[config.mk]
export PLATFORM = asap7
export DESIGN_NAME = uart_rx_core
export DESIGN_NICKNAME = d
export VERILOG_FILES = /design/src/rtl/uart_rx_core.sv
export SDC_FILE = /design/constraint.sdc
export NUM_CORES = 1
export LEC_CHECK = 0
export ABC_AREA = 0
export ABC_CLOCK_PERIOD_IN_PS = 462
export BUFFER_PORTS_ARGS = -buffer_cell BUFx2_ASAP7_75t_R
export CAP_MARGIN = 25
export CORE_UTILIZATION = 50
export CORNER = BC
export CTS_CLUSTER_DIAMETER = 15
export CTS_CLUSTER_SIZE = 40
export DETAILED_ROUTE_END_ITERATION = 10
export PLACE_DENSITY = 0.73
export SLEW_MARGIN = 20
export SYNTH_ARGS = -nofsm -noshare
export SYNTH_HDL_FRONTEND = slang
export SYNTH_SLANG_ARGS = --single-unit
[constraint.sdc]
# times in ps, capacitances in fF
create_clock -name clk -period 462 [get_ports clk]
set_input_delay 69.3 -clock clk [delete_from_list [all_inputs] [get_ports clk]]
set_output_delay 69.3 -clock clk [all_outputs]
set_load 2 [all_outputs]
[src/rtl/uart_rx_core.sv]
// uart_rx_core: UART receive framer fed by an external 9x sample-pulse generator.
// Synchronises rx, finds the start edge, majority-votes each bit and shifts data in
// LSB first. Define UART_RX_PARITY_EN to insert a parity bit between data and stop.
module uart_rx_core #(
    parameter int unsigned DATA_WIDTH = 8,
    parameter bit          PARITY_ODD = 1'b0
) (
    input  logic                  clk,
    input  logic                  rst,
    input  logic                  rx,
    input  logic                  sample_clk,
    output logic                  rx_start,
    output logic                  rx_done,
    output logic                  busy,
    output logic [DATA_WIDTH-1:0] rx_data,
    output logic                  rx_valid,
    output logic                  frame_err,
    output logic                  parity_err
);

    localparam int unsigned     IdxW    = $clog2(DATA_WIDTH);
    localparam logic [IdxW-1:0] LastIdx = IdxW'(DATA_WIDTH - 1);

    // StDone is the rx_done cycle; StRearm keeps the cycle after it blind to start edges.
    typedef enum logic [2:0] {
        StIdle, StStart, StData, StParity, StStop, StDone, StRearm
    } state_e;

    state_e                state_q, state_d;
    logic                  rx_meta_q, rx_s_q, rx_prev_q;
    logic [3:0]            smp_cnt_q, smp_cnt_d;
    logic                  s3_q, s3_d, s4_q, s4_d;
    logic                  bit_v_q, bit_v_d;
    logic [IdxW-1:0]       bit_idx_q, bit_idx_d;
    logic [DATA_WIDTH-1:0] shift_q, shift_d;
    logic [DATA_WIDTH-1:0] rx_data_q, rx_data_d;
    logic                  busy_q, busy_d;
    logic                  rx_start_q, rx_start_d;
    logic                  rx_done_q, rx_done_d;
    logic                  rx_valid_q, rx_valid_d;
    logic                  frame_err_q, frame_err_d;
    logic                  parity_err_q, parity_err_d;

    logic fall, in_frame, vote, bit_end, stop_close, par_ok;

    assign fall       = rx_prev_q & ~rx_s_q;
    assign in_frame   = (state_q == StStart) || (state_q == StData) ||
                        (state_q == StParity) || (state_q == StStop);
    // 2-of-3 vote; the third sample is the live one taken at smp_cnt 5.
    assign vote       = (s3_q & s4_q) | (s3_q & rx_s_q) | (s4_q & rx_s_q);
    assign bit_end    = in_frame && sample_clk && (smp_cnt_q == 4'd8);
    assign stop_close = (state_q == StStop) && sample_clk && (smp_cnt_q == 4'd5);

`ifdef UART_RX_PARITY_EN
    logic par_q, par_d;
    assign par_ok     = ((^shift_q) ^ par_q) == PARITY_ODD;
    assign parity_err = parity_err_q;
`else
    logic unused_par_cfg;
    assign unused_par_cfg = PARITY_ODD ^ parity_err_q;
    assign par_ok         = 1'b1;
    assign parity_err     = 1'b0;
`endif

    assign rx_start  = rx_start_q;
    assign rx_done   = rx_done_q;
    assign busy      = busy_q;
    assign rx_data   = rx_data_q;
    assign rx_valid  = rx_valid_q;
    assign frame_err = frame_err_q;

    // State, datapath and synchroniser registers; sync FFs preset to idle-high.
    always_ff @(posedge clk) begin
        if (rst) begin
            rx_meta_q    <= 1'b1;
            rx_s_q       <= 1'b1;
            rx_prev_q    <= 1'b1;
            state_q      <= StIdle;
            smp_cnt_q    <= '0;
            s3_q         <= 1'b0;
            s4_q         <= 1'b0;
            bit_v_q      <= 1'b0;
            bit_idx_q    <= '0;
            shift_q      <= '0;
            rx_data_q    <= '0;
            busy_q       <= 1'b0;
            rx_start_q   <= 1'b0;
            rx_done_q    <= 1'b0;
            rx_valid_q   <= 1'b0;
            frame_err_q  <= 1'b0;
            parity_err_q <= 1'b0;
`ifdef UART_RX_PARITY_EN
            par_q        <= 1'b0;
`endif
        end else begin
            rx_meta_q    <= rx;
            rx_s_q       <= rx_meta_q;
            rx_prev_q    <= rx_s_q;
            state_q      <= state_d;
            smp_cnt_q    <= smp_cnt_d;
            s3_q         <= s3_d;
            s4_q         <= s4_d;
            bit_v_q      <= bit_v_d;
            bit_idx_q    <= bit_idx_d;
            shift_q      <= shift_d;
            rx_data_q    <= rx_data_d;
            busy_q       <= busy_d;
            rx_start_q   <= rx_start_d;
            rx_done_q    <= rx_done_d;
            rx_valid_q   <= rx_valid_d;
            frame_err_q  <= frame_err_d;
            parity_err_q <= parity_err_d;
`ifdef UART_RX_PARITY_EN
            par_q        <= par_d;
`endif
        end
    end

    // Next-state: sample counting/voting plus frame sequencing.
    always_comb begin
        state_d      = state_q;
        smp_cnt_d    = smp_cnt_q;
        s3_d         = s3_q;
        s4_d         = s4_q;
        bit_v_d      = bit_v_q;
        bit_idx_d    = bit_idx_q;
        shift_d      = shift_q;
        rx_data_d    = rx_data_q;
        busy_d       = busy_q;
        rx_start_d   = 1'b0;
        rx_done_d    = 1'b0;
        rx_valid_d   = 1'b0;
        frame_err_d  = 1'b0;
        parity_err_d = 1'b0;
`ifdef UART_RX_PARITY_EN
        par_d        = par_q;
`endif

        if (in_frame && sample_clk) begin
            smp_cnt_d = (smp_cnt_q == 4'd8) ? 4'd0 : smp_cnt_q + 4'd1;
            if (smp_cnt_q == 4'd3) s3_d = rx_s_q;
            if (smp_cnt_q == 4'd4) s4_d = rx_s_q;
            if (smp_cnt_q == 4'd5) bit_v_d = vote;
        end

        case (state_q)
            StIdle: begin
                if (fall) begin
                    rx_start_d = 1'b1;
                    busy_d     = 1'b1;
                    smp_cnt_d  = '0;
                    state_d    = StStart;
                end
            end
            StStart: begin
                if (bit_end) begin
                    if (bit_v_q) begin
                        rx_done_d = 1'b1;
                        state_d   = StDone;
                    end else begin
                        bit_idx_d = '0;
                        state_d   = StData;
                    end
                end
            end
            StData: begin
                if (bit_end) begin
                    shift_d = {bit_v_q, shift_q[DATA_WIDTH-1:1]};
                    if (bit_idx_q == LastIdx) begin
`ifdef UART_RX_PARITY_EN
                        state_d = StParity;
`else
                        state_d = StStop;
`endif
                    end else begin
                        bit_idx_d = bit_idx_q + IdxW'(1);
                    end
                end
            end
`ifdef UART_RX_PARITY_EN
            StParity: begin
                if (bit_end) begin
                    par_d   = bit_v_q;
                    state_d = StStop;
                end
            end
`endif
            StStop: begin
                // Close mid-stop-bit so the next start edge is never missed.
                if (stop_close) begin
                    rx_done_d = 1'b1;
                    state_d   = StDone;
                    if (!vote) begin
                        frame_err_d = 1'b1;
                    end else if (!par_ok) begin
                        parity_err_d = 1'b1;
                    end else begin
                        rx_valid_d = 1'b1;
                        rx_data_d  = shift_q;
                    end
                end
            end
            StDone: begin
                busy_d  = 1'b0;
                state_d = StRearm;
            end
            StRearm: begin
                state_d = StIdle;
            end
            default: begin
                state_d = StIdle;
            end
        endcase
    end

endmodule

==> impl_metrics.tcl, run 1 <==
set metrics [dict create \
    detail_route.vias_per_cell 6.23 \
    root_buffer "BUFx2" \
    yosys.area.top_type "DFFHQNx1" \
    fmax_mhz 4410 \
    period_share_pct 49.1 \
    critPathArrivalTime_ps 257 \
    fin_crit_ps 227 \
    ant_nets 0 \
    stdcell_area_um2 29.5 \
    status "completed" \
    portBuffers 16 \
    finalSetupViolCount 0 \
    hp-class "reg2reg" \
    dieArea_um2 87.0 \
    vias 1713 \
    dieWidth_um 9.33 \
    drt_pass1_iterations 2 \
    core-area_um2 51.2 \
    internal_power_uw 227 \
    htreeDepth 2 \
    worstPathMaxFanout 16 \
    setup_tns_ps 0 \
    grt_overflow 0 \
    p_leak_nw 18.7 \
    grt_first_pass_wirelength_um 715 \
    grtUsagem2_pct 15.6 \
    drt_iter0_drc 33 \
    cts_setup_buffers 0 \
    start_util_pct 52.5 \
    cts_tree "done" \
    min-delay-start "rx_meta_q" \
    grt.busiest_layer "M2" \
    yosys.area.top_type_share_pct 40.2 \
    row_count 26 \
    tightest_slew_ps 129 \
    finalWirelength_um 422 \
    holdPathEnd "rx_s_q" \
    drv_slew 0 \
    yosys.cell_types.count 32 \
    slew_headroom_pct 59.8 \
    cp.required_ps 493 \
    cp-end-kind "flop" \
    ff2ff_setup_slack_ps 235 \
    cts_max_path_buffers 2 \
    cts_sinks 37 \
    reg2reg_depth 5 \
    area_growth_pct 9.94 \
    rsz0062_at_grt "no" \
    clock_latency_ps 39 \
    synth_warnings 1 \
    synthTopCellsByArea "DFFHQNx1, NAND2x1, OA211x2" \
    post_cts_resized 0 \
    track_usage_pct 6.27 \
    ctsHoldBuffers 0 \
    grt_pass1_vias 1575 \
    finalHoldViolations 0 \
    dp_hpwl_um 301 \
    antenna_cells 0 \
    syn_nets 214 \
    syn_inst 210 \
    ioPinCount 18 \
    skew_ps 3.24 \
    synth.avg_cell_area_um2 0.128 \
    grt_start_max_net_pins 28 \
    syn_area_um2 26.9 \
    timing.rr.start "smp_cnt_q[3]" \
    swShare_pct 27.3 \
    gr-usage-m4_pct 2.39 \
    rr_endpoint "rx_data[6]" \
    yosysSeqAreaShare_pct 40.2 \
    p_sw_uw 85.1 \
    power_density_nw_per_um2 10600 \
    final_nets 226 \
    cts_buffers 5 \
    die_h_um 9.33 \
    peakVddDrop_uv 3160 \
    worstSetupStartpointType "flop" \
    p_seq_share_pct 43.1 \
    grtUsagem3_pct 10.6 \
    final_layout_size_suffix_gt1_share_pct 29.1 \
    drc 0 \
    post_drt_wl_per_cell_um 1.53 \
    hold_depth 1 \
    cts.reportedPaths.clkPinSlew_ps 25 \
    p_comb_share_pct 20.1 \
    p_clk_share_pct 36.8 \
    gp_routability_congestion 0.514 \
    ys_ff_latch 37 \
    drv_cap 0 \
    crit_type "reg2reg" \
    post_dp_cell_area_um2 28.3 \
]
## critical path, cell delays in order (launching register included)
cell and delay [ps]:
DFFHQNx1 45, INVx1 18, OR5x1 46, OR4x1 65, NAND2x1 18, OA211x2 22
## layout make-up
cell class                      count  area, µm²
Timing Repair Buffer               16       1.17
Tap cell                           52       1.52
Inverter                           38       1.68
Multi-Input combinational cell    123       13.1
Clock buffer                        8       1.27
Tie cell                            1     0.0437
Sequential cell                    37       10.8
Fill cell                         268       21.7
## state kept, by name (all words and copies together) (netlist names)
signal     count
rx_s_q         1
bit_v_q        1
frame_err      1
rx_meta_q      1
state_q        3
shift_q        8
smp_cnt_q      4
rx_prev_q      1
busy           1
bit_idx_q      3
rx_valid       1
s4_q           1
rx_data        8
rx_start       1
s3_q           1
rx_done        1
## worst max path at each step
stage / startpoint / endpoint / slack, ps
after floorplan: sample_clk / rx_data[3] / 244
after global placement: sample_clk / rx_data[5] / 202
after detailed placement: sample_clk / rx_data[2] / 199
after CTS: state_q[1] / shift_q[4] / 238
after global routing: smp_cnt_q[3] / rx_data[6] / 228
final: smp_cnt_q[3] / rx_data[6] / 235
## cells in the final DEF (no fill, tap or decap)
| cell type | synthesis | final |
|---|---|---|
| AOI21x1 | 7 | 7 |
| OR4x1 | 4 | 4 |
| AO31x2 | 2 | 2 |
| INVx2 | 1 | 1 |
| NOR2x1 | 5 | 5 |
| XNOR2x1 | 1 | 1 |
| DFFHQNx1 | 37 | 37 |
| AOI211x1 | 3 | 3 |
| AND4x1 | 14 | 14 |
| AND3x1 | 8 | 8 |
| BUFx2 | 6 | 21 |
| OA31x2 | 1 | 1 |
| BUFx24 | 0 | 1 |
| AO21x1 | 6 | 6 |
| XOR2x2 | 1 | 1 |
| INVx1 | 37 | 37 |
| BUFx12 | 0 | 2 |
| OR5x1 | 1 | 1 |
| NAND3x1 | 1 | 1 |
| NAND2x2 | 1 | 1 |
| TIELOx1 | 1 | 1 |
| OR3x1 | 8 | 8 |
| AND4x2 | 1 | 1 |
| AND5x1 | 1 | 1 |
| AND3x2 | 1 | 1 |
| OA211x2 | 18 | 18 |
| AND2x2 | 5 | 5 |
| NAND2x1 | 24 | 24 |
| OA21x2 | 3 | 3 |
| OR2x2 | 4 | 4 |
| XNOR2x2 | 2 | 2 |
| MAJx2 | 1 | 1 |
## synth_stat cells
cell type and instances:
BUFx12f 1, OR5x1 1, MAJx2 1, AND4x2 1, XOR2x2 1, XNOR2x1 1
TIELOx1 1, XNOR2x2 2, NAND2x1 24, OR3x1 8, AOI211x1 3, OA31x2 1
AND5x1 1, INVx1 37, AO31x2 2, OR2x2 4, OR4x1 4, DFFHQNx1 37
OA21x2 3, INVx2 1, BUFx2 6, BUFx6f 4, AND3x1 8, AO21x1 6
OA211x2 18, NOR2x1 5, AND2x2 5, AND4x1 14, NAND2x2 1, NAND3x1 1
AND3x2 1, AOI21x1 7
## stage by stage
stage	utilization (%)	instances	total power [mW]	worst slack (ps)	hold slack, ps
after floorplan	-	210	0.200	244	30.4
after global placement	55.2	267	0.202	202	31.0
after detailed placement	55.2	267	0.202	199	31.3
after CTS	57.7	275	0.312	238	32.1
after global routing	57.7	275	0.319	228	33.8
final	57.7	275	0.312	235	31.8
## power groups by stage
stage / logic (mW) / registers (mW) / clock network (mW)
2_1_floorplan: 0.0660 / 0.134 / 0
3_3_place_gp: 0.0625 / 0.139 / 0
3_5_place_dp: 0.0623 / 0.139 / 0
4_1_cts: 0.0626 / 0.134 / 0.115
5_1_grt: 0.0653 / 0.135 / 0.119
6_report: 0.0626 / 0.134 / 0.115
## kinds of logic after synthesis
| logic type | count (synthesis) | synth area share [%] |
|---|---|---|
| AO/OA/AOI/OAI | 40 | 18.5 |
| other | 1 | 0.163 |
| adder cells (fa/ha/maj) | 1 | 0.489 |
| buffers and inverters | 49 | 11.0 |
| XOR/XNOR | 4 | 2.44 |
| AND/OR/NAND/NOR | 78 | 27.3 |
| flip-flops | 37 | 40.2 |
## metal layers
metal,routed length [µm],up-vias
M1,-,728
M2,187,900
M3,188,71
M4,33,14
M5,13,0
M6,0,0
M7,0,-
Note: power is estimated with default switching activity, not from simulation.
==> run 2: changes to the inputs <==
--- a/config.mk
+++ b/config.mk
@@ -6,7 +6,7 @@
 export NUM_CORES = 1
 export LEC_CHECK = 0
 export ABC_AREA = 0
-export ABC_CLOCK_PERIOD_IN_PS = 462
+export ABC_CLOCK_PERIOD_IN_PS = 219
 export BUFFER_PORTS_ARGS = -buffer_cell BUFx2_ASAP7_75t_R
 export CAP_MARGIN = 25
 export CORE_UTILIZATION = 50
==> constraint.sdc (replaced) <==
# times in ps, capacitances in fF
create_clock -name clk -period 219 [get_ports clk]
set_input_delay 32.85 -clock clk [delete_from_list [all_inputs] [get_ports clk]]
set_output_delay 32.85 -clock clk [all_outputs]
set_load 2 [all_outputs]
==> run 2 against run 1 <==
Compared with the run above: critical path depth unchanged; final cell count rose by 4.4%; sequential share of layout area decreased by 0.71 points; non-clock buffer count up 12; clock power increased by 37%; clock skew is 0.58 ps higher; global-route usage decreased by 0.23 points; die area unchanged; register-to-register slack got worse by 220 ps; critical path type unchanged; largest cell class unchanged.
==> impl_metrics.tcl, run 2 (same netlist as run 1, synthesis figures left out) <==
set metrics [dict create \
    p_total_uw 588 \
    finalHoldViolations 0 \
    drt_iter0_drc 65 \
    finalWirelength_um 417 \
    p_leak_nw 19.7 \
    fin_crit_ps 208 \
    area_growth_pct 12.1 \
    grt_start_max_net_pins 17 \
    cp.required_ps 245 \
    critPathCapture "s3_q" \
    post-place-cells 279 \
    hp-class "in2reg" \
    crit_type "reg2reg" \
    vias 1766 \
    portBuffers 16 \
    dp_hpwl_um 304 \
    regArea_um2 10.8 \
    drv_slew 0 \
    start_util_pct 52.5 \
    multi_input_area_um2 13.1 \
    rsz0062_at_grt "no" \
    rr_endpoint "s3_q" \
    antenna_cells 0 \
    die_h_um 9.33 \
    track_usage_pct 6.04 \
    grt_overflow 0 \
    power_density_nw_per_um2 19500 \
    cts_setup_buffers 0 \
    detail_route.vias_per_cell 6.15 \
    status "completed" \
    clock_latency_ps 39 \
    ctsHoldBuffers 0 \
    cts_max_path_buffers 2 \
    mostFrequentLayoutCells "INVx1, DFFHQNx1, NAND2x1" \
    cp-startpoint "state_q[2]" \
    root_buffer "BUFx2" \
    utilization_pct 58.8 \
    gp_routability_congestion 0.516 \
    finalSetupViolCount 0 \
    slew_headroom_pct 78.4 \
    holdWs_ps 5.68 \
    ioPinCount 18 \
    ff2ff_setup_slack_ps 11 \
    fmax_mhz 4820 \
    worstSetupStartpointType "flop" \
    worstPathMaxFanout 9 \
    cts_buffers 5 \
    drt_pass1_iterations 4 \
    final_layout_size_suffix_gt1_share_pct 32.8 \
    fin_cells 287 \
    core-area_um2 51.2 \
    grt_first_pass_wirelength_um 690 \
    pre_cts_ws_ps 16.0 \
    finalWorstSetupSlack_ps 11.5 \
    tightest_slew_ps 69.3 \
    period_share_pct 94.8 \
    peakVddDrop_uv 4880 \
    reg2reg_depth 5 \
    setup_tns_ps 0 \
    cts.reportedPaths.clkPinSlew_ps 27 \
    ant_nets 0 \
    dieArea_um2 87.0 \
    stdcell_area_um2 30.1 \
    cts_tree "done" \
    dieWidth_um 9.33 \
    post_drt_wl_per_cell_um 1.45 \
    final_nets 238 \
    post_cts_resized 0 \
    drv_cap 0 \
    skew_ps 3.82 \
    cp-end-kind "flop" \
    nFillCells 272 \
    post_dp_cell_area_um2 29.4 \
    cts_sinks 37 \
    critPathArrivalTime_ps 234 \
    row_count 26 \
    drc 0 \
    timing.rr.start "state_q[2]" \
    htreeDepth 2 \
    grt_pass1_vias 1632 \
]
## run 2: area by class of cell
type | count | share of cell area (%)
Clock inverter | 2 | 0.484
Clock buffer | 6 | 1.99
Tie cell | 1 | 0.145
Sequential cell | 37 | 35.8
Inverter | 38 | 5.57
Multi-Input combinational cell | 123 | 43.4
Timing Repair Buffer | 28 | 7.55
Tap cell | 52 | 5.04
## run 2: how the worst min path moves through the flow
stage | start | to | cells past startpoint
final | rx | rx_meta_q | 2
after global routing | rx | rx_meta_q | 2
after CTS | rx | rx_meta_q | 2
after detailed placement | rx_meta_q | rx_s_q | 1
after global placement | rx_meta_q | rx_s_q | 1
after floorplan | rx_meta_q | rx_s_q | 1
## run 2: layer usage
layer / part of all wire [%] / wire (µm) / GRT usage [%]
M2: 43 / 178 / 14.3
M6: 0 / 0 / 0
M5: 2.9 / 12 / 2.06
M3: 46 / 190 / 10.9
M7: 0 / 0 / 0
M4: 8.6 / 36 / 2.34
## run 2: worst max-delay path, cell delays in order, from the launching register on
cell	delay [ps]
DFFHQNx1	62
INVx1	31
XNOR2x2	33
OR4x1	32
OR3x1	24
AOI211x1	11
## run 2: where the power goes
| group | internal (mW) | leakage, nW | switching, mW |
|---|---|---|---|
| clock network | 0.0669 | 0.544 | 0.0907 |
| registers | 0.266 | 6.00 | 0.0130 |
| logic | 0.0696 | 13.1 | 0.0809 |
| total | 0.403 | 19.7 | 0.185 |
==> run 3: changes to the inputs <==
--- a/config.mk
+++ b/config.mk
@@ -6,13 +6,13 @@
 export NUM_CORES = 1
 export LEC_CHECK = 0
 export ABC_AREA = 0
-export ABC_CLOCK_PERIOD_IN_PS = 219
+export ABC_CLOCK_PERIOD_IN_PS = 220
 export BUFFER_PORTS_ARGS = -buffer_cell BUFx2_ASAP7_75t_R
 export CAP_MARGIN = 25
 export CORE_UTILIZATION = 50
 export CORNER = BC
 export CTS_CLUSTER_DIAMETER = 15
-export CTS_CLUSTER_SIZE = 40
+export CTS_CLUSTER_SIZE = 25
 export DETAILED_ROUTE_END_ITERATION = 10
 export PLACE_DENSITY = 0.73
 export SLEW_MARGIN = 20
==> constraint.sdc (replaced) <==
# times in ps, capacitances in fF
create_clock -name clk -period 220 [get_ports clk]
set_input_delay 33 -clock clk [delete_from_list [all_inputs] [get_ports clk]]
set_output_delay 33 -clock clk [all_outputs]
set_load 2 [all_outputs]
==> run 3 against run 2 <==
Compared with the run above: final cell count shrank 0.35%; power shrank 4.3%; largest power group unchanged; die area is the same; critical path type unchanged.
==> impl_metrics.tcl, run 3 (same netlist as run 1, synthesis figures left out) <==
set metrics [dict create \
    skew_ps 3.01 \
    cp.required_ps 247 \
    drv_cap 0 \
    die_h_um 9.33 \
    setup_tns_ps 0 \
    p_leak_nw 19.4 \
    gp_routability_congestion 0.519 \
    slew_headroom_pct 78.7 \
    cp-end-kind "flop" \
    portBuffers 16 \
    dieWidth_um 9.33 \
    drv_slew 0 \
    cts.reportedPaths.clkPinSlew_ps 25 \
    cts_tree "done" \
    crit_type "reg2reg" \
    power_density_nw_per_um2 18800 \
    worstSetupStartpointType "flop" \
    clock_latency_ps 38 \
    critPathArrivalTime_ps 227 \
    htreeDepth 2 \
    post_cts_resized 0 \
    status "completed" \
    worstPathMaxFanout 8 \
    area_growth_pct 11.3 \
    mostFrequentLayoutCells "INVx1, DFFHQNx1, NAND2x1" \
    vias 1791 \
    ant_nets 0 \
    finalWirelength_um 413 \
    core-area_um2 51.2 \
    peakVddDrop_uv 4470 \
    drt_iter0_drc 51 \
    grt_start_max_net_pins 17 \
    fin_crit_ps 200 \
    final_nets 237 \
    cts_setup_buffers 0 \
    track_usage_pct 6.11 \
    grt_overflow 0 \
    start_util_pct 52.5 \
    fin_cells 286 \
    drc 0 \
    cts_sinks 37 \
    grt_pass1_vias 1577 \
    finalSetupViolCount 0 \
    p_total_uw 562 \
    row_count 26 \
    period_share_pct 90.9 \
    fmax_mhz 5000 \
    hp-class "in2reg" \
    post_drt_wl_per_cell_um 1.44 \
    detail_route.vias_per_cell 6.26 \
    rsz0062_at_grt "no" \
    dieArea_um2 87.0 \
    cts_buffers 5 \
    antenna_cells 0 \
    post-place-cells 278 \
    ioPinCount 18 \
    tightest_slew_ps 68.2 \
    finalHoldViolations 0 \
    drt_pass1_iterations 2 \
    root_buffer "BUFx2" \
    grt_first_pass_wirelength_um 695 \
    final_layout_size_suffix_gt1_share_pct 32.5 \
    ctsHoldBuffers 0 \
    dp_hpwl_um 303 \
    cts_max_path_buffers 2 \
]
==> run 3: path summary, 6_finish.rpt <==
check / depth (start not counted) / startpoint / endpoint / slack (ps)
hold reg to reg: 1 / rx_meta_q / rx_s_q / 31
setup reg to reg: 5 / state_q[2] / s3_q / 20
setup / recovery: 5 / state_q[2] / s3_q / 20
hold / removal: 2 / rx / rx_meta_q / 6
==> run 3: worst max-delay path, stage by stage, from the launching register on <==
cell,delay (ps)
DFFHQNx1,60
INVx1,29
XNOR2x2,33
OR4x1,32
OR3x1,24
AOI211x1,10
==> run 3: cell type report <==
class / count / area [µm²]
flip-flops and latches: 37 / 10.8
tie cells: 1 / 0.0437
inverters: 38 / 1.68
repair buffers: 27 / 2.19
clock buffers: 7 / 0.554
multi-input cells: 123 / 13.1
fillers: 285 / 21.3
well taps: 52 / 1.52
clock inverters: 1 / 0.0729
==> run 3: stage by stage <==
step                hold WS, ps  worst slack, ps  utilization (%)  instance area, µm²
finish                     5.87             20.1             58.4                29.9
global route               3.00             11.8             58.4                29.9
CTS                        4.93             21.3             58.4                29.9
global placement           30.8             22.4             57.2                29.3
detailed placement         30.7             22.0             57.2                29.3
floorplan                  30.4             19.5                -                26.9
==> run 3: routing by layer <==
layer  GRT usage (%)  wire length (µm)
M2              14.7               186
M3              10.7               181
M4              2.58                31
M5              2.06                12
M6                 0                 0
M7                 0                 0
==> run 3: where the power goes <==
part / internal, mW / switching (mW) / total [mW]
Combinational: 0.0689 / 0.0811 / 0.150
Clock: 0.0499 / 0.0847 / 0.135
Sequential: 0.265 / 0.0126 / 0.278
